The PDK used here is ASAP7 with modified .lib files: the timing, capacitance and power values were changed, while the .lef, .gds and wire RC files are unchanged. All results below are for the modified .lib, and differ from what the original PDK gives.

==> src/rtl/core_pkg.sv <==
// Shared pipeline-control types and constants for the 5-stage core.
package core_pkg;

    localparam int REG_AW = 5;
    localparam int WCNT_W = 8;
    localparam logic [REG_AW-1:0] X0 = 5'd0;

    typedef enum logic [1:0] {
        RUN      = 2'd0,
        MEM_WAIT = 2'd1,
        ABORT    = 2'd2
    } hz_state_t;

endpackage

==> src/rtl/load_use_detect.sv <==
// Combinational load-use compare between the load in EX and the sources read in ID.
module load_use_detect
    import core_pkg::*;
(
    input  logic [REG_AW-1:0] rs1_id,
    input  logic [REG_AW-1:0] rs2_id,
    input  logic              rs1_used_id,
    input  logic              rs2_used_id,
    input  logic [REG_AW-1:0] rd_ex,
    input  logic              mem_read_ex,
    output logic              load_use
);

    logic rs1_hit;
    logic rs2_hit;

    assign rs1_hit  = rs1_used_id && (rs1_id == rd_ex);
    assign rs2_hit  = rs2_used_id && (rs2_id == rd_ex);
    // Writes to x0 are discarded, so a load targeting x0 never creates a hazard.
    assign load_use = mem_read_ex && (rd_ex != X0) && (rs1_hit || rs2_hit);

endmodule

==> src/rtl/hazard_stall_ctrl.sv <==
// Pipeline stall/flush sequencer: load-use, EX redirect and data-memory wait/timeout.
// Define HAZARD_PERF_CNT_EN to build the stall/flush performance counters.
module hazard_stall_ctrl
    import core_pkg::*;
#(
    parameter int MEM_TIMEOUT = 16,
    parameter int CNT_W       = 32
) (
    input  logic              clk,
    input  logic              rst,
    input  logic [REG_AW-1:0] rs1_id,
    input  logic [REG_AW-1:0] rs2_id,
    input  logic              rs1_used_id,
    input  logic              rs2_used_id,
    input  logic [REG_AW-1:0] rd_ex,
    input  logic              mem_read_ex,
    input  logic              redirect_ex,
    input  logic              mem_read_mem,
    input  logic              mem_write_mem,
    input  logic              dmem_ready,
    output logic              pc_en,
    output logic              if_id_en,
    output logic              id_ex_en,
    output logic              ex_mem_en,
    output logic              mem_wb_en,
    output logic              if_id_flush,
    output logic              id_ex_flush,
    output logic              ex_mem_flush,
    output logic              mem_wb_flush,
    output logic              dmem_timeout,
    output logic [CNT_W-1:0]  stall_cycles,
    output logic [CNT_W-1:0]  flush_events
);

    localparam logic [WCNT_W-1:0] WAIT_LAST = WCNT_W'(MEM_TIMEOUT - 1);

    hz_state_t         state_reg, state_next;
    logic [WCNT_W-1:0] wcnt_reg, wcnt_next;
    logic              load_use;
    logic              mem_busy;
    logic              any_flush;

    load_use_detect u_load_use_detect (
        .rs1_id      (rs1_id),
        .rs2_id      (rs2_id),
        .rs1_used_id (rs1_used_id),
        .rs2_used_id (rs2_used_id),
        .rd_ex       (rd_ex),
        .mem_read_ex (mem_read_ex),
        .load_use    (load_use)
    );

    assign mem_busy = (mem_read_mem || mem_write_mem) && !dmem_ready;

    always_ff @(posedge clk or posedge rst) begin
        if (rst) begin
            state_reg <= RUN;
            wcnt_reg  <= '0;
        end else begin
            state_reg <= state_next;
            wcnt_reg  <= wcnt_next;
        end
    end

    always_comb begin
        state_next = state_reg;
        wcnt_next  = wcnt_reg;
        case (state_reg)
            RUN: begin
                if (mem_busy) begin
                    state_next = MEM_WAIT;
                    wcnt_next  = WCNT_W'(1);
                end
            end
            MEM_WAIT: begin
                if (dmem_ready) begin
                    state_next = RUN;
                    wcnt_next  = '0;
                end else if (wcnt_reg == WAIT_LAST) begin
                    state_next = ABORT;
                end else begin
                    wcnt_next = wcnt_reg + WCNT_W'(1);
                end
            end
            // A dmem_ready arriving here is deliberately ignored.
            ABORT: begin
                state_next = RUN;
                wcnt_next  = '0;
            end
            default: begin
                state_next = RUN;
                wcnt_next  = '0;
            end
        endcase
    end

    always_comb begin
        pc_en        = 1'b1;
        if_id_en     = 1'b1;
        id_ex_en     = 1'b1;
        ex_mem_en    = 1'b1;
        mem_wb_en    = 1'b1;
        if_id_flush  = 1'b0;
        id_ex_flush  = 1'b0;
        ex_mem_flush = 1'b0;
        mem_wb_flush = 1'b0;
        dmem_timeout = 1'b0;
        if (rst) begin
            pc_en     = 1'b0;
            if_id_en  = 1'b0;
            id_ex_en  = 1'b0;
            ex_mem_en = 1'b0;
            mem_wb_en = 1'b0;
        end else if (state_reg == ABORT) begin
            // PC keeps advancing; the trap redirect is injected upstream.
            if_id_flush  = 1'b1;
            id_ex_flush  = 1'b1;
            ex_mem_flush = 1'b1;
            mem_wb_flush = 1'b1;
            dmem_timeout = 1'b1;
        end else if (mem_busy) begin
            // Freeze everything up to MEM; redirect and load-use wait for release.
            pc_en        = 1'b0;
            if_id_en     = 1'b0;
            id_ex_en     = 1'b0;
            ex_mem_en    = 1'b0;
            mem_wb_flush = 1'b1;
        end else if (redirect_ex) begin
            if_id_flush = 1'b1;
            id_ex_flush = 1'b1;
        end else if (load_use) begin
            pc_en       = 1'b0;
            if_id_en    = 1'b0;
            id_ex_flush = 1'b1;
        end
    end

    assign any_flush = if_id_flush || id_ex_flush || ex_mem_flush || mem_wb_flush;

`ifdef HAZARD_PERF_CNT_EN
    logic [CNT_W-1:0] stall_cnt_reg;
    logic [CNT_W-1:0] flush_cnt_reg;

    always_ff @(posedge clk or posedge rst) begin
        if (rst) begin
            stall_cnt_reg <= '0;
            flush_cnt_reg <= '0;
        end else begin
            if (!pc_en) begin
                stall_cnt_reg <= stall_cnt_reg + CNT_W'(1);
            end
            if (any_flush) begin
                flush_cnt_reg <= flush_cnt_reg + CNT_W'(1);
            end
        end
    end

    assign stall_cycles = stall_cnt_reg;
    assign flush_events = flush_cnt_reg;
`else
    logic unused_flush;
    assign unused_flush = any_flush;
    assign stall_cycles = '0;
    assign flush_events = '0;
`endif

endmodule

==> config.mk <==
export PLATFORM = asap7
export DESIGN_NAME = hazard_stall_ctrl
export DESIGN_NICKNAME = d
export VERILOG_FILES = /design/src/rtl/core_pkg.sv /design/src/rtl/load_use_detect.sv /design/src/rtl/hazard_stall_ctrl.sv
export SDC_FILE = /design/constraint.sdc
export NUM_CORES = 1
export LEC_CHECK = 0
export BUFFER_PORTS_ARGS = -buffer_cell BUFx3_ASAP7_75t_R
export CAP_MARGIN = 20
export CORE_MARGIN = 1
export CORE_UTILIZATION = 46
export CORNER = TC
export CTS_CLUSTER_SIZE = 30
export DETAILED_ROUTE_END_ITERATION = 6
export PLACE_DENSITY = 0.89
export SETUP_SLACK_MARGIN = 5.0
export SLEW_MARGIN = 10
export SYNTH_ARGS = -nofsm -noshare
export SYNTH_HDL_FRONTEND = slang
export SYNTH_SLANG_ARGS = --single-unit
export TC_NLDM_LIB_FILES = /design/modified/asap7sc7p5t_AO_RVT_TT_nldm_211120.lib /design/modified/asap7sc7p5t_INVBUF_RVT_TT_nldm_220122.lib /design/modified/asap7sc7p5t_OA_RVT_TT_nldm_211120.lib /design/modified/asap7sc7p5t_SIMPLE_RVT_TT_nldm_211120.lib /design/modified/asap7sc7p5t_SEQ_RVT_TT_nldm_220123.lib
==> constraint.sdc <==
# times in ps, capacitances in fF
create_clock -name clk -period 852 [get_ports clk]
set_clock_uncertainty 5 [all_clocks]
set_input_delay 42.6 -clock clk [delete_from_list [all_inputs] [get_ports clk]]
set_output_delay 42.6 -clock clk [all_outputs]
set_load 1 [all_outputs]
==> asap7_excerpts/config.mk <==
# Some lines of asap7/config.mk
# A value set with ?= is a default, which the design's own settings replace.
export DONT_USE_CELLS          = *x1p*_ASAP7* *xp*_ASAP7*
export DONT_USE_CELLS          += SDF* ICG*
export IO_PLACER_H             ?= M4
export IO_PLACER_V             ?= M5
export MIN_ROUTING_LAYER       ?= M2
export MIN_CLK_ROUTING_LAYER   ?= M4
export MAX_ROUTING_LAYER       ?= M7
==> asap7_excerpts/tech.lef <==
# Some lines of asap7/lef/asap7_tech_1x_201209.lef
LAYER M2
  TYPE ROUTING ;
  DIRECTION HORIZONTAL ;
  WIDTH 0.018 ;
  PITCH 0.045 0.036 ;
END M2
LAYER M3
  TYPE ROUTING ;
  DIRECTION VERTICAL ;
  PITCH 0.036 ;
  WIDTH 0.018 ;
END M3
LAYER M4
  TYPE ROUTING ;
  DIRECTION HORIZONTAL ;
  PITCH 0.048 ;
  WIDTH 0.024 ;
END M4
LAYER M5
  TYPE ROUTING ;
  DIRECTION VERTICAL ;
  PITCH 0.048 ;
  WIDTH 0.024 ;
END M5
LAYER M6
  TYPE ROUTING ;
  DIRECTION HORIZONTAL ;
  PITCH 0.064 ;
  WIDTH 0.032 ;
END M6
LAYER M7
  TYPE ROUTING ;
  DIRECTION VERTICAL ;
  PITCH 0.064 ;
  WIDTH 0.032 ;
  TYPE ROUTING ;
  DIRECTION VERTICAL ;
END M7
# Some lines of asap7/lef/asap7sc7p5t_28_R_1x_220121a.lef
SITE asap7sc7p5t
  CLASS CORE ;
  SIZE 0.054 BY 0.270 ;
END asap7sc7p5t
==> asap7_excerpts/setRC.tcl <==
# Some lines of asap7/setRC.tcl
# kohm/um and fF/um, for estimates until the routed wires are extracted.
set_layer_rc -layer M2 -resistance 4.62311E-02 -capacitance 1.84542E-01
set_layer_rc -layer M3 -resistance 3.63251E-02 -capacitance 1.53955E-01
set_layer_rc -layer M4 -resistance 2.03083E-02 -capacitance 1.89434E-01
set_layer_rc -layer M5 -resistance 1.93005E-02 -capacitance 1.71593E-01
set_layer_rc -layer M6 -resistance 1.18619E-02 -capacitance 1.76146E-01
set_layer_rc -layer M7 -resistance 1.25311E-02 -capacitance 1.47030E-01
set_wire_rc -signal -resistance 3.23151E-02 -capacitance 1.73323E-01
set_wire_rc -clock -resistance 5.13971E-02 -capacitance 1.44549E-01
==> asap7_excerpts/modified/cells.lib <==
/* modified .lib (not the original values) */
/* Excerpt of the modified library that the flow read. It holds, for a selection of cell families,
   the type with the most instances after synthesis (run 1). It also covers part of the worst setup
   path after layout (run 1). Some of that path's arcs have their delay table, with only the index
   points near the path's slews and loads. Further tables are examples, with their first few index
   points only. Units and nominal conditions, the same in each file, are given once. Other cells,
   attributes and tables are omitted. */
/* /design/modified/asap7sc7p5t_AO_RVT_TT_nldm_211120.lib (modified) */
library (asap7sc7p5t_AO_RVT_TT_nldm_211120) {
  delay_model : table_lookup;
  capacitive_load_unit (1,ff);
  leakage_power_unit : "1pW";
  time_unit : "1ps";
  voltage_unit : "1V";
  nom_voltage : 0.7;
  lu_table_template (delay_template_7x7_x1) {
    variable_1 : input_net_transition;
    variable_2 : total_output_net_capacitance;
  }
  cell (AO21x1_ASAP7_75t_R) {
    area : 0.08748;
    leakage_power () {
      value : 165.013;
    }
    pin (Y) {
      direction : output;
      function : "(A1 * A2) + (B)";
      timing () {
        related_pin : "A1";
        timing_sense : positive_unate;
        timing_type : combinational;
        cell_rise (delay_template_7x7_x1) {
          index_1 ("5, 10");
          index_2 ("0.72, 1.44");
          values ( \
            "15.9871, 19.1249", \
            "17.0494, 20.1857" \
          );
        }
      }
    }
    pin (A1) {
      direction : input;
      capacitance : 0.533784;
    }
    pin (A2) {
      direction : input;
      capacitance : 0.547219;
    }
    pin (B) {
      direction : input;
      capacitance : 0.547908;
    }
  }
}
/* /design/modified/asap7sc7p5t_INVBUF_RVT_TT_nldm_220122.lib (modified) */
library (asap7sc7p5t_INVBUF_RVT_TT_nldm_211120) {
  lu_table_template (delay_template_7x7_x1) {
    variable_1 : input_net_transition;
    variable_2 : total_output_net_capacitance;
  }
  power_lut_template (power_template_7x7_x1) {
    variable_1 : input_transition_time;
    variable_2 : total_output_net_capacitance;
  }
  cell (BUFx2_ASAP7_75t_R) {
    area : 0.0729;
    leakage_power () {
      value : 244.203;
    }
    pin (Y) {
      direction : output;
      function : "A";
      timing () {
        related_pin : "A";
        timing_sense : positive_unate;
        timing_type : combinational;
        cell_rise (delay_template_7x7_x1) {
          index_1 ("5, 10, 20");
          index_2 ("1.44, 2.88, 5.76");
          values ( \
            "16.2821, 19.47, 25.2144", \
            "17.9913, 21.1121, 26.9619", \
            "21.0973, 24.2392, 29.9583" \
          );
        }
      }
      internal_power () {
        related_pin : "A";
        rise_power (power_template_7x7_x1) {
          index_1 ("5, 10");
          index_2 ("1.44, 2.88");
          values ( \
            "0.175531, 0.183925", \
            "0.171849, 0.179547" \
          );
        }
      }
    }
    pin (A) {
      direction : input;
      capacitance : 0.427423;
    }
  }
  cell (INVx1_ASAP7_75t_R) {
    area : 0.04374;
    leakage_power () {
      value : 89.0163;
    }
    pin (Y) {
      direction : output;
      function : "!A";
      timing () {
        related_pin : "A";
        timing_sense : negative_unate;
        timing_type : combinational;
        cell_rise (delay_template_7x7_x1) {
          index_1 ("5, 10");
          index_2 ("0.72, 1.44, 2.88");
          values ( \
            "8.01229, 11.4158, 18.0676", \
            "10.0913, 13.4744, 20.083" \
          );
        }
      }
    }
    pin (A) {
      direction : input;
      capacitance : 0.452547;
    }
  }
}
/* /design/modified/asap7sc7p5t_OA_RVT_TT_nldm_211120.lib (modified) */
library (asap7sc7p5t_OA_RVT_TT_nldm_211120) {
  lu_table_template (delay_template_7x7_x1) {
    variable_1 : input_net_transition;
    variable_2 : total_output_net_capacitance;
  }
  cell (OA21x2_ASAP7_75t_R) {
    area : 0.10206;
    leakage_power () {
      value : 177.822;
    }
    pin (Y) {
      direction : output;
      function : "(A1 * B) + (A2 * B)";
      timing () {
        related_pin : "A1";
        timing_sense : positive_unate;
        timing_type : combinational;
        cell_rise (delay_template_7x7_x1) {
          index_1 ("5, 10");
          index_2 ("1.44, 2.88");
          values ( \
            "19.5625, 22.9828", \
            "20.973, 24.391" \
          );
        }
      }
    }
    pin (A1) {
      direction : input;
      capacitance : 0.499216;
    }
    pin (A2) {
      direction : input;
      capacitance : 0.526402;
    }
    pin (B) {
      direction : input;
      capacitance : 0.515389;
    }
  }
}
/* /design/modified/asap7sc7p5t_SIMPLE_RVT_TT_nldm_211120.lib (modified) */
library (asap7sc7p5t_SIMPLE_RVT_TT_nldm_211120) {
  lu_table_template (delay_template_7x7_x1) {
    variable_1 : input_net_transition;
    variable_2 : total_output_net_capacitance;
  }
  power_lut_template (power_template_7x7_x1) {
    variable_1 : input_transition_time;
    variable_2 : total_output_net_capacitance;
  }
  cell (AND2x2_ASAP7_75t_R) {
    area : 0.08748;
    leakage_power () {
      value : 128.816;
    }
    pin (Y) {
      direction : output;
      function : "(A * B)";
    }
    pin (A) {
      direction : input;
      capacitance : 0.43016;
    }
    pin (B) {
      direction : input;
      capacitance : 0.468427;
    }
  }
  cell (AND3x2_ASAP7_75t_R) {
    area : 0.10206;
    pin (Y) {
      direction : output;
      function : "(A * B * C)";
      timing () {
        related_pin : "C";
        timing_sense : positive_unate;
        timing_type : combinational;
        cell_fall (delay_template_7x7_x1) {
          index_1 ("10, 20");
          index_2 ("1.44, 2.88, 5.76");
          values ( \
            "20.2682, 23.3479, 28.709", \
            "24.1588, 27.2276, 32.6315" \
          );
        }
      }
    }
    pin (A) {
      direction : input;
      capacitance : 0.525508;
    }
    pin (B) {
      direction : input;
      capacitance : 0.490216;
    }
    pin (C) {
      direction : input;
      capacitance : 0.519861;
    }
  }
  cell (NAND2x1_ASAP7_75t_R) {
    area : 0.08748;
    leakage_power () {
      value : 79.3749;
    }
    pin (Y) {
      direction : output;
      function : "(!A) + (!B)";
      timing () {
        related_pin : "A";
        timing_sense : negative_unate;
        timing_type : combinational;
        cell_rise (delay_template_7x7_x1) {
          index_1 ("5, 10");
          index_2 ("0.72, 1.44");
          values ( \
            "10.7922, 13.875", \
            "12.5762, 15.7602" \
          );
        }
      }
    }
    pin (A) {
      direction : input;
      capacitance : 0.861459;
    }
    pin (B) {
      direction : input;
      capacitance : 0.861588;
    }
  }
  cell (NOR2x1_ASAP7_75t_R) {
    area : 0.08748;
    leakage_power () {
      value : 137.866;
    }
    pin (Y) {
      direction : output;
      function : "(!A * !B)";
      timing () {
        related_pin : "A";
        timing_sense : negative_unate;
        timing_type : combinational;
        cell_rise (delay_template_7x7_x1) {
          index_1 ("5, 10, 20");
          index_2 ("0.72, 1.44");
          values ( \
            "9.02126, 11.7484", \
            "10.4828, 13.2314", \
            "12.8032, 15.8618" \
          );
        }
      }
    }
    pin (A) {
      direction : input;
      capacitance : 0.921251;
    }
    pin (B) {
      direction : input;
      capacitance : 0.935806;
    }
  }
  cell (OR3x1_ASAP7_75t_R) {
    area : 0.08748;
    pin (Y) {
      direction : output;
      function : "(A) + (B) + (C)";
      timing () {
        related_pin : "C";
        timing_sense : positive_unate;
        timing_type : combinational;
        cell_fall (delay_template_7x7_x1) {
          index_1 ("10, 20, 40, 80");
          index_2 ("0.72, 1.44, 2.88");
          values ( \
            "44.774, 50.313, 59.4763", \
            "47.9903, 53.5216, 62.647", \
            "53.6696, 59.2555, 68.4441", \
            "61.8017, 67.6249, 77.1326" \
          );
        }
      }
    }
    pin (A) {
      direction : input;
      capacitance : 0.402226;
    }
    pin (B) {
      direction : input;
      capacitance : 0.376082;
    }
    pin (C) {
      direction : input;
      capacitance : 0.376277;
    }
  }
  cell (OR4x1_ASAP7_75t_R) {
    area : 0.10206;
    leakage_power () {
      value : 89.7152;
    }
    pin (Y) {
      direction : output;
      function : "(A) + (B) + (C) + (D)";
      timing () {
        related_pin : "A";
        timing_sense : positive_unate;
        timing_type : combinational;
        cell_fall (delay_template_7x7_x1) {
          index_1 ("40, 80");
          index_2 ("2.88, 5.76, 11.52");
          values ( \
            "78.8324, 95.8567, 126.243", \
            "93.1341, 110.665, 141.366" \
          );
        }
      }
      timing () {
        related_pin : "D";
        timing_sense : positive_unate;
        timing_type : combinational;
        cell_fall (delay_template_7x7_x1) {
          index_1 ("40, 80");
          index_2 ("1.44, 2.88");
          values ( \
            "72.4237, 82.532", \
            "80.1609, 90.67" \
          );
        }
      }
    }
    pin (A) {
      direction : input;
      capacitance : 0.405399;
    }
    pin (B) {
      direction : input;
      capacitance : 0.375261;
    }
    pin (C) {
      direction : input;
      capacitance : 0.372488;
    }
    pin (D) {
      direction : input;
      capacitance : 0.385718;
    }
  }
  cell (TIEHIx1_ASAP7_75t_R) {
    area : 0.04374;
    leakage_power () {
      value : 1.30648;
    }
    pin (H) {
      direction : output;
      function : "1";
    }
  }
  cell (XNOR2x2_ASAP7_75t_R) {
    area : 0.16038;
    leakage_power () {
      value : 191.595;
    }
    pin (Y) {
      direction : output;
      function : "(A * B) + (!A * !B)";
      timing () {
        related_pin : "A";
        timing_sense : positive_unate;
        timing_type : combinational;
        when : "B";
        cell_rise (delay_template_7x7_x1) {
          index_1 ("5, 10");
          index_2 ("1.44, 2.88");
          values ( \
            "19.8862, 23.2423", \
            "20.9348, 24.2904" \
          );
        }
      }
      internal_power () {
        related_pin : "B";
        when : "!A";
        rise_power (power_template_7x7_x1) {
          index_1 ("5, 10, 20");
          index_2 ("1.44, 2.88, 5.76");
          values ( \
            "0.484794, 0.492554, 0.500179", \
            "0.480875, 0.488313, 0.495658", \
            "0.475103, 0.482541, 0.490304" \
          );
        }
      }
    }
    pin (A) {
      direction : input;
      capacitance : 0.632226;
    }
    pin (B) {
      direction : input;
      capacitance : 0.611226;
    }
  }
}
/* /design/modified/asap7sc7p5t_SEQ_RVT_TT_nldm_220123.lib (modified) */
library (asap7sc7p5t_SEQ_RVT_TT_nldm_220123) {
  lu_table_template (delay_template_7x7) {
    variable_1 : input_net_transition;
    variable_2 : total_output_net_capacitance;
  }
  power_lut_template (passive_power_template_7x1) {
    variable_1 : input_transition_time;
  }
  cell (DFFASRHQNx1_ASAP7_75t_R) {
    area : 0.37908;
    leakage_power () {
      value : 461.688;
    }
    pin (QN) {
      direction : output;
      function : "IQN";
      timing () {
        related_pin : "CLK";
        timing_sense : non_unate;
        timing_type : rising_edge;
        cell_fall (delay_template_7x7) {
          index_1 ("10, 20, 40");
          index_2 ("2.88, 5.76");
          values ( \
            "68.2559, 81.5508", \
            "71.5831, 84.8803", \
            "77.1942, 90.4953" \
          );
        }
      }
    }
    pin (CLK) {
      direction : input;
      capacitance : 0.324029;
      internal_power () {
        when : "(!D * !RESETN * !SETN * !QN)";
        rise_power (passive_power_template_7x1) {
          index_1 ("5, 10, 20");
          values ( \
            "0.232302, 0.229774, 0.225528" \
          );
        }
      }
    }
    pin (D) {
      direction : input;
      capacitance : 0.393175;
    }
    pin (RESETN) {
      direction : input;
      capacitance : 0.517853;
    }
    pin (SETN) {
      direction : input;
      capacitance : 0.755615;
    }
    ff (IQN,IQNN) {
      clear : "!SETN";
      clocked_on : "CLK";
      next_state : "!D";
      preset : "!RESETN";
    }
  }
}
Results with the modified .lib:
# Word level (Yosys, flattened, before mapping)

Cells that the tools add are included.

$lt $le $gt $ge: 0
Multipliers: 0
Bitwise logic cells: 0
Reduce and logical (&&, ||, !) cells: 12
Equality and inequality tests: 8
Div/mod/pow operators: 0
$add $sub $neg: 1
Shift-type cells: 0
Mux-type cells: 31

Operators by type and width:

| cell                                                 | number |
|---|---|
| two-way mux 8 bit                                    | 3 |
| two-way mux 1 bit                                    | 23 |
| case mux 8 bit (2 select lines)                      | 1 |
| equality test 5 bit                                  | 2 |
| adder 8 x 1 -> 8 bit (second input constant)         | 1 |
| equality test 8 x 4 -> 1 bit (second input constant) | 1 |
| two-way mux 2 bit                                    | 3 |
| != test 3 bit (second input constant)                | 2 |
| logical AND 1 bit                                    | 5 |
| nonzero test 5 bit                                   | 1 |
| case mux 2 bit (2 select lines)                      | 1 |
| AND reduction 2 bit                                  | 2 |
| equality test 2 x 1 -> 1 bit (second input constant) | 1 |
| equality test 2 bit (second input constant)          | 1 |
| logical NOT 2 bit                                    | 1 |
| logical OR 1 bit                                     | 2 |
| != test 2 bit (second input constant)                | 1 |
| logical NOT 1 bit                                    | 1 |

Bits in read-only memories: 0
Register bits after elaboration: 10
Input port bits: 24
Memories kept: 0
RAM bits: 0
Output and inout port bits: 74
Bits in latches: 0

# Depth between registers and ports, before layout

Gate-level depths: netlist (run 1).

Depth in word-level cells: 9
Gate-level depth with buffers: 8

# By module

A second synthesis (run 1) with hierarchy kept.

Cell total of the unflattened synthesis: 172
Area, all modules: 18.400 um^2

By module, submodules not included:

| module            | instances | cells an instance | sequential area each (um^2) | area each (um^2) |
|---|---|---|---|---|
| hazard_stall_ctrl | 1         | 155               | 3.791                       | 16.038 |
| load_use_detect   | 1         | 17                | 0.000                       | 2.362 |

# Worst setup path after synthesis (run 1)

No wires, ideal clock.

Path type: register -> register
Start: register wcnt_reg[0]
End: register wcnt_reg[7]
Path slack: 545.6 ps
Data arrival time: 293.9 ps
Clock period less this slack: 306.4 ps
Stages on the path, launching flop included: 5
Cells stage by stage: DFFASRHQNx1 > OR4x1 > OR4x1 > OR3x1 > AND3x2

Longest elaborated chain between the ends: 4

Ends and longest elaborated chain:

| what                            | RTL line                | source |
|---|---|---|
| start, declared                 | hazard_stall_ctrl.sv:38 | `logic [WCNT_W-1:0] wcnt_reg, wcnt_next;` |
| start signal, assigned          | hazard_stall_ctrl.sv:61 | `wcnt_reg <= wcnt_next;` |
| adder 8 x 1 -> 8 bit            | hazard_stall_ctrl.sv:82 | `wcnt_next = wcnt_reg + WCNT_W'(1);` |
| two-way mux 8 bit               | hazard_stall_ctrl.sv:79 | `end else if (wcnt_reg == WAIT_LAST) begin` |
| two-way mux 8 bit               | hazard_stall_ctrl.sv:76 | `if (dmem_ready) begin` |
| case mux 8 bit (2 select lines) | hazard_stall_ctrl.sv:68 | `case (state_reg)` |

Parallel ways exist; a longest one is shown, timed or not. The select of a mux whose other input is x is not followed.
A chain may end at the register's enable or synchronous reset.

# Worst setup path in the final report (run 1)

Ends and elaborated chain as after synthesis.

# Cells and area after synthesis (run 1), for the excerpt's cell types

Instances and area:

| library cell                  | number | area of all instances (um^2) |
|---|---|---|
| BUFx2                         | 76     | 5.540 |
| DFFASRHQNx1                   | 10     | 3.791 |
| XNOR2x2                       | 10     | 1.604 |
| OA21x2                        | 6      | 0.612 |
| NOR2x1                        | 6      | 0.525 |
| OR4x1                         | 5      | 0.510 |
| AND2x2                        | 5      | 0.437 |
| INVx1                         | 5      | 0.219 |
| AO21x1                        | 4      | 0.350 |
| NAND2x1                       | 4      | 0.350 |
| OR3x1                         | 3      | 0.262 |
| AND3x2                        | 1      | 0.102 |
| TIEHIx1                       | 1      | 0.044 |
| types not in the excerpt (11) | 26     | 2.741 |
| all cells                     | 162    | 17.088 |

# Cell delays on the worst setup path of the routed design (run 1)

Loads are pin plus wire capacitance. Wire resistance can move a delay away from a plain table lookup.

Path type: register -> register
Clock arrival at the launching flip-flop: 34.3 ps

Arc by arc:

| library cell | timing arc | transitions  | wire delay to the input (ps) | input slew (ps) | fanout | load capacitance (fF) | cell delay (ps) | output arrival (ps) |
|---|---|---|---|---|---|---|---|---|
| DFFASRHQNx1  | CLK -> QN  | rise -> fall | 0.0                          | 14.4            | 7      | 3.95                  | 74.5            | 108.8 |
| OR4x1        | A -> Y     | fall -> fall | 0.4                          | 46.2            | 6      | 3.63                  | 85.4            | 194.5 |
| OR4x1        | D -> Y     | fall -> fall | 0.3                          | 54.1            | 3      | 1.93                  | 78.6            | 273.4 |
| OR3x1        | C -> Y     | fall -> fall | 0.1                          | 36.0            | 1      | 0.60                  | 51.6            | 325.0 |
| AND3x2       | C -> Y     | fall -> fall | 0.0                          | 17.6            | 1      | 0.48                  | 21.2            | 346.2 |

Data arrival time: 346.3 ps
Required time: 877.4 ps
Path slack: 531.1 ps

Results with the modified .lib:
==> impl_results.md, run 1 <==
- DP Area: approximately 19 sq um
- Sequential share of the synthesized area: between 20 and 25%
- Vias in the first global route: around 1,100
- Post_cts resized: 0
- Comb power frac: ~43%
- Fin crit share: a little under two fifths
- Cell count of the worst reg-to-reg path: 4
- Clk root buf: BUFx2
- Setup repair bufs after CTS: 0
- Internal reg-to-reg setup slack: 531 ps
- Min Hold Slack: slightly above 20 ps
- Area share of and/or/nand/nor cells after synthesis: 19.4%
- Psw: about 13 uW
- Die height: 8.09 um
- Placement Setup Slack: 532 ps
- Max transition margin: 71.7%
- Status: completed
- Synth top area cells: BUFx2 32%, DFFASRHQNx1 22%, XNOR2x2 9.4%, OA21x2 3.6%, OA211x2 3.4%
- Core ar.: about 36 sq um
- WL M3: around 130 um
- CP Max Fanout: 7
- Top Ports: roughly 100
- Clock tree buffer depth: 2
- RSZ-0062 raised after global routing: no
- Gate Count Post-Synth: about 160
- Critical path cell sequence: OR4x1 -> OR4x1 -> OR3x1 -> AND3x2
- Setup crit start: wcnt_reg[0]
- Avg Inst Size Synth: 0.105 sq um
- Seq pwr share: around 30%
- Die width: 8.09 um
- Final WL: between 300 and 400 um
- Static leakage: ~17 nW
- Final min period: around 320 ps
- First-pass GRT wire length: slightly below 500 um
- Initial Utilization: 47.6%
- CP max-delay cell: OR4x1
- Clk pwr share: ~28%
- Sw Ratio: 32.4%
- Yosys warning total: 1
- Fin. Hold Viols: 0
- Crit end category: flop
- IO buf count: 33
- Share of layout cells above drive strength 1: 35.4%
- HPWL Detailed: 278 um
- Maximum vdd drop: ~0.00053 V
- Main combinational cell family by area after synthesis: buffers and inverters
- Pre-antenna DRT Iters: 3
- DR WL/cell: 1.28 um
- DR vias/cell: a little under 5
- Gpl congestion: approximately 0.50
- Max layer used: M5
- Synth area leader: BUFx2
- Worst Setup Start Kind: flop
- # DRC: 0
- Initial DRC count: 42
- Top cell type's share of synthesized area: between 30% and 40%
- Final Non-Filler Cells: 239
- Critical path's largest stage delay: roughly 85 ps
- Mapped cell area: around 17 sq um
- Total of max-cap violations: 0
- Internal: roughly 27 uW
- Std cell rows: 22
- Pwr per Cell Area: ~2100 nW/um^2
- RR Endpoint: wcnt_reg[7]
- Antenna diode count: 0
- Post-synthesis xor/xnor area fraction: 10.3%
- Placed Instances: ~240
- Crit path capture: wcnt_reg[7]
- Gr ovfl total: 0
- CTS buffer count: 3
- Total Routing Usage GR: ~5.9%
- M2 Routed Length: approximately 110 um
- Adder-Cell Fraction of Synth Area: 0%
- R2R Path Start: wcnt_reg[0]
- Die area: 65.5 sq um
- M4 WL post-DR: about 40 um
- TritonCTS clock tree: built
- #FFs+latches synth: 10
- Nets: between 200 and 250
- Worst Max-Slew Pin Slew: just over 90 ps
- Hold crit path type: in -> async
- Setup ws final: between 500 and 600 ps
- Final Cell Area: just under 20 sq um
- Sink Count: 10
- Critical Path AT: about 350 ps
- Vias: between 1,000 and 1,500
- Peak Freq: between 3 and 4 GHz
- Worst Path Required: approximately 880 ps
- Clock transition at path regs: around 15 ps
- Compound-Gate Fraction of Synth Area: between 10 and 15%
- Critical path class: reg -> reg
- CP most frequent cell: OR4x1
- ANT nets after route: 0
- P&R area growth vs syn: 12.7%
- Worst skew pair latency: approximately 35 ps
- Setup_tns: 0 ps
- CTS HTree Levels: 1
- Synth cell types: 24
- Setup violators final: 0
- Largest net degree at the start of global routing: 14
- Max FFs per register: 8
- Final Max Slew Viols: 0
- CTS Hold Bufs: 0
-- worst max-delay path: cells and delay by family, from the launching register on --
family           cells  cell delay, ps
AND/OR/NAND/NOR      4             237
flip-flops           1              74
-- Yosys cell counts --
library cell,number
BUFx2,76
DFFASRHQNx1,10
XNOR2x2,10
NOR2x1,6
OA21x2,6
AND2x2,5
INVx1,5
OA211x2,5
OR4x1,5
AND3x1,4
AO21x1,4
NAND2x1,4
OAI21x1,4
OR2x2,4
AND4x1,3
OR3x1,3
AND3x2,1
AND5x1,1
AO22x1,1
AO32x1,1
AOI21x1,1
TIEHIx1,1
TIELOx1,1
XOR2x2,1
-- layout by cell type, fill, tap and decap left out --
master / n
TIELOx1: 64
BUFx3: 33
XNOR2x2: 10
DFFASRHQNx1: 10
TIEHIx1: 10
NOR2x1: 6
OA21x2: 6
AND2x2: 5
OR4x1: 5
INVx1: 5
OA211x2: 5
OR2x2: 4
OAI21x1: 4
AO21x1: 4
NAND2x1: 4
AND3x1: 4
AND4x1: 3
OR3x1: 3
BUFx2: 3
AOI21x1: 1
AO22x1: 1
AND3x2: 1
AND5x1: 1
XOR2x2: 1
AO32x1: 1
BUFx8: 1
-- layer usage --
layer	vias to the layer above	GRT usage (%)
M2	551	12.2
M7	-	0
M6	0	0
M5	0	3.54
M4	55	2.81
M3	115	10.5
M1	451	-
-- area by class of cell --
class | count | area, sq um
sequential | 10 | 3.79
inverter | 5 | 0.219
multi-input combinational | 69 | 7.45
timing repair buffer | 33 | 2.89
tie | 74 | 3.24
tap | 44 | 1.28
clock buffer | 4 | 0.394
fill | 215 | 16.7
-- metrics by stage --
stage	utilization [%]	power, mW
floorplan	-	0.0302
global placement	52.5	0.0292
detailed placement	52.5	0.0294
CTS	53.6	0.0408
global route	53.6	0.0427
finish	53.6	0.0407
-- worst min path at each step --
stage	end	slack, ps
finish	state_reg[0]	21
global route	state_reg[0]	22
CTS	state_reg[0]	22
detailed placement	wcnt_reg[1]	62
global placement	state_reg[0]	61
floorplan	state_reg[0]	41
-- power groups by stage --
stage | Combinational, mW | Sequential (mW) | Clock [mW]
after global routing | 0.0184 | 0.0124 | 0.0119
after global placement | 0.0169 | 0.0122 | 0
after detailed placement | 0.0170 | 0.0124 | 0
after CTS | 0.0171 | 0.0122 | 0.0115
after floorplan | 0.0185 | 0.0117 | 0
final | 0.0173 | 0.0122 | 0.0112
-- cells by family after synthesis --
family,Yosys count
flip-flops,10
AO/OA/AOI/OAI,22
buffers and inverters,81
AND/OR/NAND/NOR,36
other,2
XOR/XNOR,11
Note: power is estimated with default switching activity, not from simulation.
==> run 2: changes to the inputs <==
CORE_UTILIZATION = 39   (was 46)
PLACE_DENSITY = 0.81   (was 0.89)
clock period = 260 ps   (was 852 ps; I/O delays follow)
Results with the modified .lib:
==> run 2 against run 1 <==
Net effect:
- the flow now finishes with violations (setup timing)
- clock power rose to 3.4 times the previous value
- critical path depth increased by 1
- flip-flop and latch count unchanged
- maximum frequency up 20%
- sequential share of layout area decreased by 2.0 points
- register-to-register slack lost 540 ps
- sequential power grew to 2.8 times the previous value
- combinational power grew to 4.3 times the previous value
- hold slack got worse by 13 ps
- clock-buffer cell count unchanged
- final cell count is 11% higher
- worst setup slack got worse by 540 ps
- critical path type unchanged
==> impl_results.md, run 2 (same netlist as run 1, synthesis figures left out) <==
- Status: finished, violations left (was completed)
- Violated checks: setup timing
- M2 Routed Length: 130 um (was 107 um)
- CP max-delay cell: OR4x1 (unchanged)
- Pwr per Cell Area: 6870 nW/um^2 (was 2110 nW/um^2)
- Fin crit share: 103% (was 37.7%)
- TritonCTS clock tree: built (unchanged)
- WL M3: 142 um (was 125 um)
- First-pass GRT wire length: 545 um (was 491 um)
- Critical Path AT: 280 ps (was 346 ps)
- Critical path cell sequence: OR4x1 -> OR4x1 -> BUFx3 -> OAI21x1 -> AND3x2 (was OR4x1 -> OR4x1 -> OR3x1 -> AND3x2)
- Setup ws final: -6.77 ps (was 531 ps)
- Sink Count: 10 (unchanged)
- Die area: 74.3 sq um (was 65.5 sq um)
- Final min period: 267 ps (was 321 ps)
- Final core utilization: 50.2% (was 53.6%)
- Maximum vdd drop: 0.00167 V (was 0.000533 V)
- Initial DRC count: 26 (was 42)
- Antenna diode count: 0 (unchanged)
- Std cell rows: 24 (was 22)
- Area occupied by multi-input gates: 7.57 sq um (was 7.45 sq um)
- Worst skew pair latency: 37 ps (was 35 ps)
- M4 WL post-DR: 47 um (was 40 um)
- CP top delay family: simple AND/OR/NAND/NOR gates (unchanged)
- Setup violators final: 1 (was 0)
- Vias in the first global route: 1,244 (was 1,136)
- Final Max Slew Viols: 0 (unchanged)
- Vias: 1,293 (was 1,172)
- IO buf count: 33 (unchanged)
- Placed Instances: 256 (was 235)
- Pre-antenna DRT Iters: 2 (was 3)
- Largest net degree at the start of global routing: 13 (was 14)
- CP Max Fanout: 2 (was 7)
- Peak Freq: 3.75 GHz (was 3.12 GHz)
- Hold crit path type: in -> async (unchanged)
- # DRC: 0 (unchanged)
- Worst Max-Slew Pin Slew: 43.6 ps (was 90.5 ps)
- Gr ovfl total: 0 (unchanged)
- DR WL/cell: 1.31 um (was 1.28 um)
- P&R area growth vs syn: 25.4% (was 12.7%)
- Nets: 242 (was 220)
- Core ar.: 42.7 sq um (was 35.9 sq um)
- Buffers and inverters on the worst path: 1 (was 0)
- Static leakage: 24.1 nW (was 17.3 nW)
- Die width: 8.62 um (was 8.09 um)
- Crit end category: flop (unchanged)
- Worst Path Required: 273 ps (was 877 ps)
- Final Non-Filler Cells: 265 (was 239)
- Most frequent cells in the layout: 64 x TIELOx1, 54 x BUFx3, 10 x XNOR2x2, 10 x DFFASRHQNx1, 10 x TIEHIx1 (was 64 x TIELOx1, 33 x BUFx3, 10 x XNOR2x2, 10 x DFFASRHQNx1, 10 x TIEHIx1)
- Register area: 3.79 sq um (unchanged)
- Total of max-cap violations: 0 (unchanged)
- CTS buffer count: 3 (unchanged)
- Top Ports: 98 (unchanged)
- Clock transition at path regs: 18 ps (was 15 ps)
- Most common cell after layout, fill and taps aside: TIELOx1 (unchanged)
- Placement Setup Slack: -9.58 ps (was 532 ps)
- Critical path class: reg -> reg (unchanged)
- Worst Setup Start Kind: flop (unchanged)
- Fin. Hold Viols: 0 (unchanged)
- Total Routing Usage GR: 5.72% (was 5.88%)
- Fill count: 254 (was 215)
- RSZ-0062 raised after global routing: yes (was no)
- DR vias/cell: 4.88 (was 4.90)
- CP most frequent cell: OR4x1 (unchanged)
- CTS HTree Levels: 1 (unchanged)
- Critical path's largest stage delay: 65 ps (was 85 ps)
- Clk root buf: BUFx2 (unchanged)
- Gpl congestion: 0.513 (was 0.502)
- Final WL: 348 um (was 307 um)
- Share of layout cells above drive strength 1: 43.3% (was 35.4%)
- HPWL Detailed: 301 um (was 278 um)
- Clock tree buffer depth: 2 (unchanged)
- Initial Utilization: 40.0% (was 47.6%)
- Die height: 8.62 um (was 8.09 um)
- ANT nets after route: 0 (unchanged)
- Max FFs per register: 8 (unchanged)
- Max transition margin: 86.4% (was 71.7%)
run 2: cell types whose count changed in the layout (fill, tap and decap cells not counted), sizes merged:
| cell | before | now |
|---|---|---|
| BUF | 37 | 59 |
run 2: final timing paths:
path / startpoint / endpoint / slack (ps) / cells after the start
hold reg to reg: state_reg[1] / state_reg[0] / 74 / 1
setup reg to reg: wcnt_reg[3] / wcnt_reg[7] / -7 / 5
max in group asynchronous: rst / wcnt_reg[5] / 222 / 4
min in group clk: dmem_ready / wcnt_reg[1] / 23 / 4
setup / recovery: wcnt_reg[3] / wcnt_reg[7] / -7 / 5
hold / removal: rst / state_reg[0] / 7 / 4
run 2: tightest hold or removal path, delay by kind of cell:
kind / cells / cell delay (ps)
buffers and inverters: 4 / 66
run 2: cell type report:
cell class / count / area share, %
multi-input combinational: 69 / 35.3
timing repair buffer: 55 / 22.4
sequential: 10 / 17.7
tie: 74 / 15.1
tap: 48 / 6.53
clock buffer: 4 / 1.84
inverter: 5 / 1.16
run 2: power by group:
part | switching, mW | internal (mW) | total [mW] | leakage, nW
clock | 0.0135 | 0.0248 | 0.0383 | 0.794
combinational | 0.0316 | 0.0427 | 0.0743 | 20.9
sequential | 0.00215 | 0.0325 | 0.0347 | 2.41
run 2: routing by layer:
metal,track usage [%],up-vias,part of all wire [%]
M4,2.61,52,14
M3,9.58,117,41
M7,0,-,0
M5,3.19,0,7.8
M2,12.9,629,37
M6,0,0,0
M1,-,495,-
run 2: timing repair:
item	in CTS	in global routing
resized for setup	1	3
gates cloned	0	0
pin swaps	6	5
setup endpoints to repair	5	9
hold buffers	1	0
setup buffers	3	1
endpoints found under the hold margin	10	0
run 2: per-stage QoR:
| step | cell area, sq um | setup TNS (ps) | hold WS [ps] | total power, mW |
|---|---|---|---|---|
| 6_report | 21.4 | -6.77 | 7.34 | 0.147 |
| 3_3_place_gp | 20.5 | -5.78 | 31.0 | 0.106 |
| 4_1_cts | 21.2 | -8.09 | 5.27 | 0.146 |
| 2_1_floorplan | 20.3 | -83.6 | 11.1 | 0.0992 |
| 3_5_place_dp | 20.5 | -9.58 | 31.2 | 0.106 |
| 5_1_grt | 21.4 | -21.4 | 8.42 | 0.154 |
==> run 3: changes to the inputs <==
ABC_AREA = 1   (was default)
CORE_UTILIZATION = 40   (was 39)
PLACE_DENSITY = 0.8   (was 0.81)
Results with the modified .lib:
==> run 3 against run 2 <==
Net effect:
- the flow now finishes without violations
- non-clock buffer count down 17
- maximum frequency up 10%
- critical path depth up 1
- hold slack better by 4.6 ps
- critical endpoint is now ex_mem_en
- largest cell class unchanged
- largest power group unchanged
- highest routed layer unchanged
==> impl_results.md, run 3 <==
- Die width: 8.98 um (was 8.62 um)
- Initial DRC count: 4 (was 26)
- Core ar.: 46.7 sq um (was 42.7 sq um)
- Most frequent cells in the layout: 64 x TIELOx1, 37 x BUFx3, 21 x INVx1 (was 64 x TIELOx1, 54 x BUFx3, 10 x XNOR2x2, 10 x DFFASRHQNx1, 10 x TIEHIx1)
- Critical Path AT: 223 ps (was 280 ps)
- Status: completed (was finished, violations left)
- M4 Usage GRT: 2.83% (was 2.61%)
- RSZ-0062 raised after global routing: no (was yes)
- Gpl congestion: 0.511 (was 0.513)
- Top Ports: 98 (unchanged)
- Die height: 8.98 um (was 8.62 um)
- Nets: 257 (was 242)
- Synth area leader: BUFx2 (unchanged)
- Fin. Hold Viols: 0 (unchanged)
- Hold crit path type: in -> async (unchanged)
- #FFs+latches synth: 10 (unchanged)
- Avg Inst Size Synth: 0.104 sq um (was 0.105 sq um)
- Static leakage: 21.3 nW (was 24.1 nW)
- Max FFs per register: 8 (unchanged)
- Synth top area cells: BUFx2 25%, DFFASRHQNx1 19%, XNOR2x2 8.2%, OAI21x1 7.8%, NOR2x1 4.9% (was BUFx2 32%, DFFASRHQNx1 22%, XNOR2x2 9.4%, OA21x2 3.6%, OA211x2 3.4%)
- FFs w/ async S/R, synth: 100% (unchanged)
- CTS buffer count: 3 (unchanged)
- Vias: 1,350 (was 1,293)
- Sequential share of the synthesized area: 19.4% (was 22.2%)
- Pre-antenna DRT Iters: 2 (unchanged)
- Min Hold Slack: 11.9 ps (was 7.34 ps)
- Crit end category: primary output (was flop)
- Peak Freq: 4.14 GHz (was 3.75 GHz)
- Mapped cell area: 19.5 sq um (was 17.1 sq um)
- Initial Utilization: 41.8% (was 40.0%)
- Global routing usage on M2: 8.08% (was 12.9%)
- Largest net degree at the start of global routing: 12 (was 13)
- HPWL Detailed: 316 um (was 301 um)
- Final min period: 241 ps (was 267 ps)
- Final Cell Area: 22.7 sq um (was 21.4 sq um)
- Most used routing layer: M3 (was M2)
- Most common cell in the synthesized netlist: BUFx2 (unchanged)
- Setup violators final: 0 (was 1)
- IO buf count: 33 (unchanged)
- Worst Path Required: 242 ps (was 273 ps)
- Worst Max-Slew Pin Slew: 80.1 ps (was 43.6 ps)
- Std cell rows: 25 (was 24)
- Setup repair bufs after CTS: 0 (was 3)
- Fin crit share: 92.9% (was 103%)
- Clock transition at path regs: 16 ps (was 18 ps)
- First-pass GRT wire length: 540 um (was 545 um)
- Gate Count Post-Synth: 187 (was 162)
- Vias in the first global route: 1,415 (was 1,244)
- DR WL/cell: 1.21 um (was 1.31 um)
- Pwr per Cell Area: 7890 nW/um^2 (was 6870 nW/um^2)
- P&R area growth vs syn: 16.7% (was 25.4%)
- Yosys warning total: 1 (unchanged)
- CP Max Fanout: 4 (was 2)
- Antenna diode count: 0 (unchanged)
- TritonCTS clock tree: built (unchanged)
- Max transition margin: 75.0% (was 86.4%)
- Sink Count: 10 (unchanged)
- Die area: 80.6 sq um (was 74.3 sq um)
- Commonest cells in the netlist: 67 x BUFx2, 21 x INVx1, 13 x OAI21x1 (was 76 x BUFx2, 10 x DFFASRHQNx1, 10 x XNOR2x2)
- Most common cell after layout, fill and taps aside: TIELOx1 (unchanged)
- Main synth FF type: DFFASRHQNx1 (unchanged)
- Worst skew pair latency: 35 ps (was 37 ps)
- Setup_tns: 0 ps (was -6.77 ps)
- Maximum vdd drop: 0.00153 V (was 0.00167 V)
- DP Area: 22.2 sq um (was 20.5 sq um)
- Synth cell types: 26 (was 24)
- Clk root buf: BUFx2 (unchanged)
- CTS HTree Levels: 1 (unchanged)
- ANT nets after route: 0 (unchanged)
- Gr ovfl total: 0 (unchanged)
- Global-route M3 utilization: 9.85% (was 9.58%)
- Top cell type's share of synthesized area: 25.1% (was 32.4%)
- DR vias/cell: 4.79 (was 4.88)
- Clock tree buffer depth: 2 (unchanged)
- Total Routing Usage GR: 5.20% (was 5.72%)
- Worst Setup Start Kind: flop (unchanged)
- # DRC: 0 (unchanged)
- Final WL: 340 um (was 348 um)
- Final Max Slew Viols: 0 (unchanged)
- Total of max-cap violations: 0 (unchanged)
- Share of layout cells above drive strength 1: 28.4% (was 43.3%)
- Critical path class: reg -> out (was reg -> reg)
[run 3: cell count changes in the layout (fill, tap and decap cells not counted), moves of 6 or more]
cell,before,now
INVx1,3,21
BUFx3,54,37
OAI21x1,4,13
NAND2x1,4,10
OA21x2,6,0
[run 3: area by class of cell]
class / instances / area, sq um
Timing Repair Buffer: 38 / 3.31
Fill cell: 285 / 23.9
Inverter: 25 / 1.20
Tap cell: 50 / 1.46
Clock buffer: 4 / 0.394
Multi-Input combinational cell: 81 / 9.36
Tie cell: 74 / 3.24
Sequential cell: 10 / 3.79
[run 3: through the flow]
step	utilization (%)	worst slack (ps)	power [mW]	std cells
after floorplan	-	27.2	0.135	259
after global placement	47.6	23.2	0.140	277
after detailed placement	47.6	18.6	0.141	277
after CTS	48.6	12.8	0.179	282
after global routing	48.8	8.78	0.187	282
final	48.8	18.5	0.179	282
[run 3: kinds of logic after synthesis]
family	share of synthesized area, %
other	0.449
AOI/OAI and AO/OA	15.9
DFF	19.4
and+or+nand+nor	21.9
xor gates and xnor gates	9.87
buffers and inverters	32.4
[run 3: repair_timing]
item,in CTS,in global routing
endpoints found under the hold margin,10,0
endpoints found under the setup margin,0,4
resized for setup,0,1
hold buffers,1,0
[run 3: worst max-delay path, cell delays in order, from the launching register on]
cell	delay [ps]
DFFASRHQNx1	56
INVx1	13
OR2x2	44
NOR2x2	17
NOR2x1	20
INVx1	18
BUFx3	19
[run 3: where the power goes]
part	internal, mW	switching (mW)
Clock	0.0248	0.0128
Sequential	0.0364	0.00565
Combinational	0.0462	0.0536
[run 3: metal layers]
| layer | routed length, um | part of all wire, % | vias to the layer above |
|---|---|---|---|
| M3 | 146 | 43 | 116 |
| M6 | 0 | 0 | 0 |
| M5 | 52 | 15 | 0 |
| M2 | 90 | 26 | 650 |
| M7 | 0 | 0 | - |
| M1 | - | - | 524 |
| M4 | 51 | 15 | 60 |
[run 3: path summary, 6_finish.rpt]
kind	from	to	slack [ps]	cells after the start
setup / recovery	state_reg[0]	ex_mem_en	19	6
hold / removal	rst	state_reg[1]	12	4
setup reg to reg	wcnt_reg[1]	wcnt_reg[6]	24	7
hold reg to reg	wcnt_reg[7]	wcnt_reg[7]	58	1
max in group asynchronous	rst	wcnt_reg[4]	219	4
min in group clk	dmem_ready	state_reg[0]	18	5
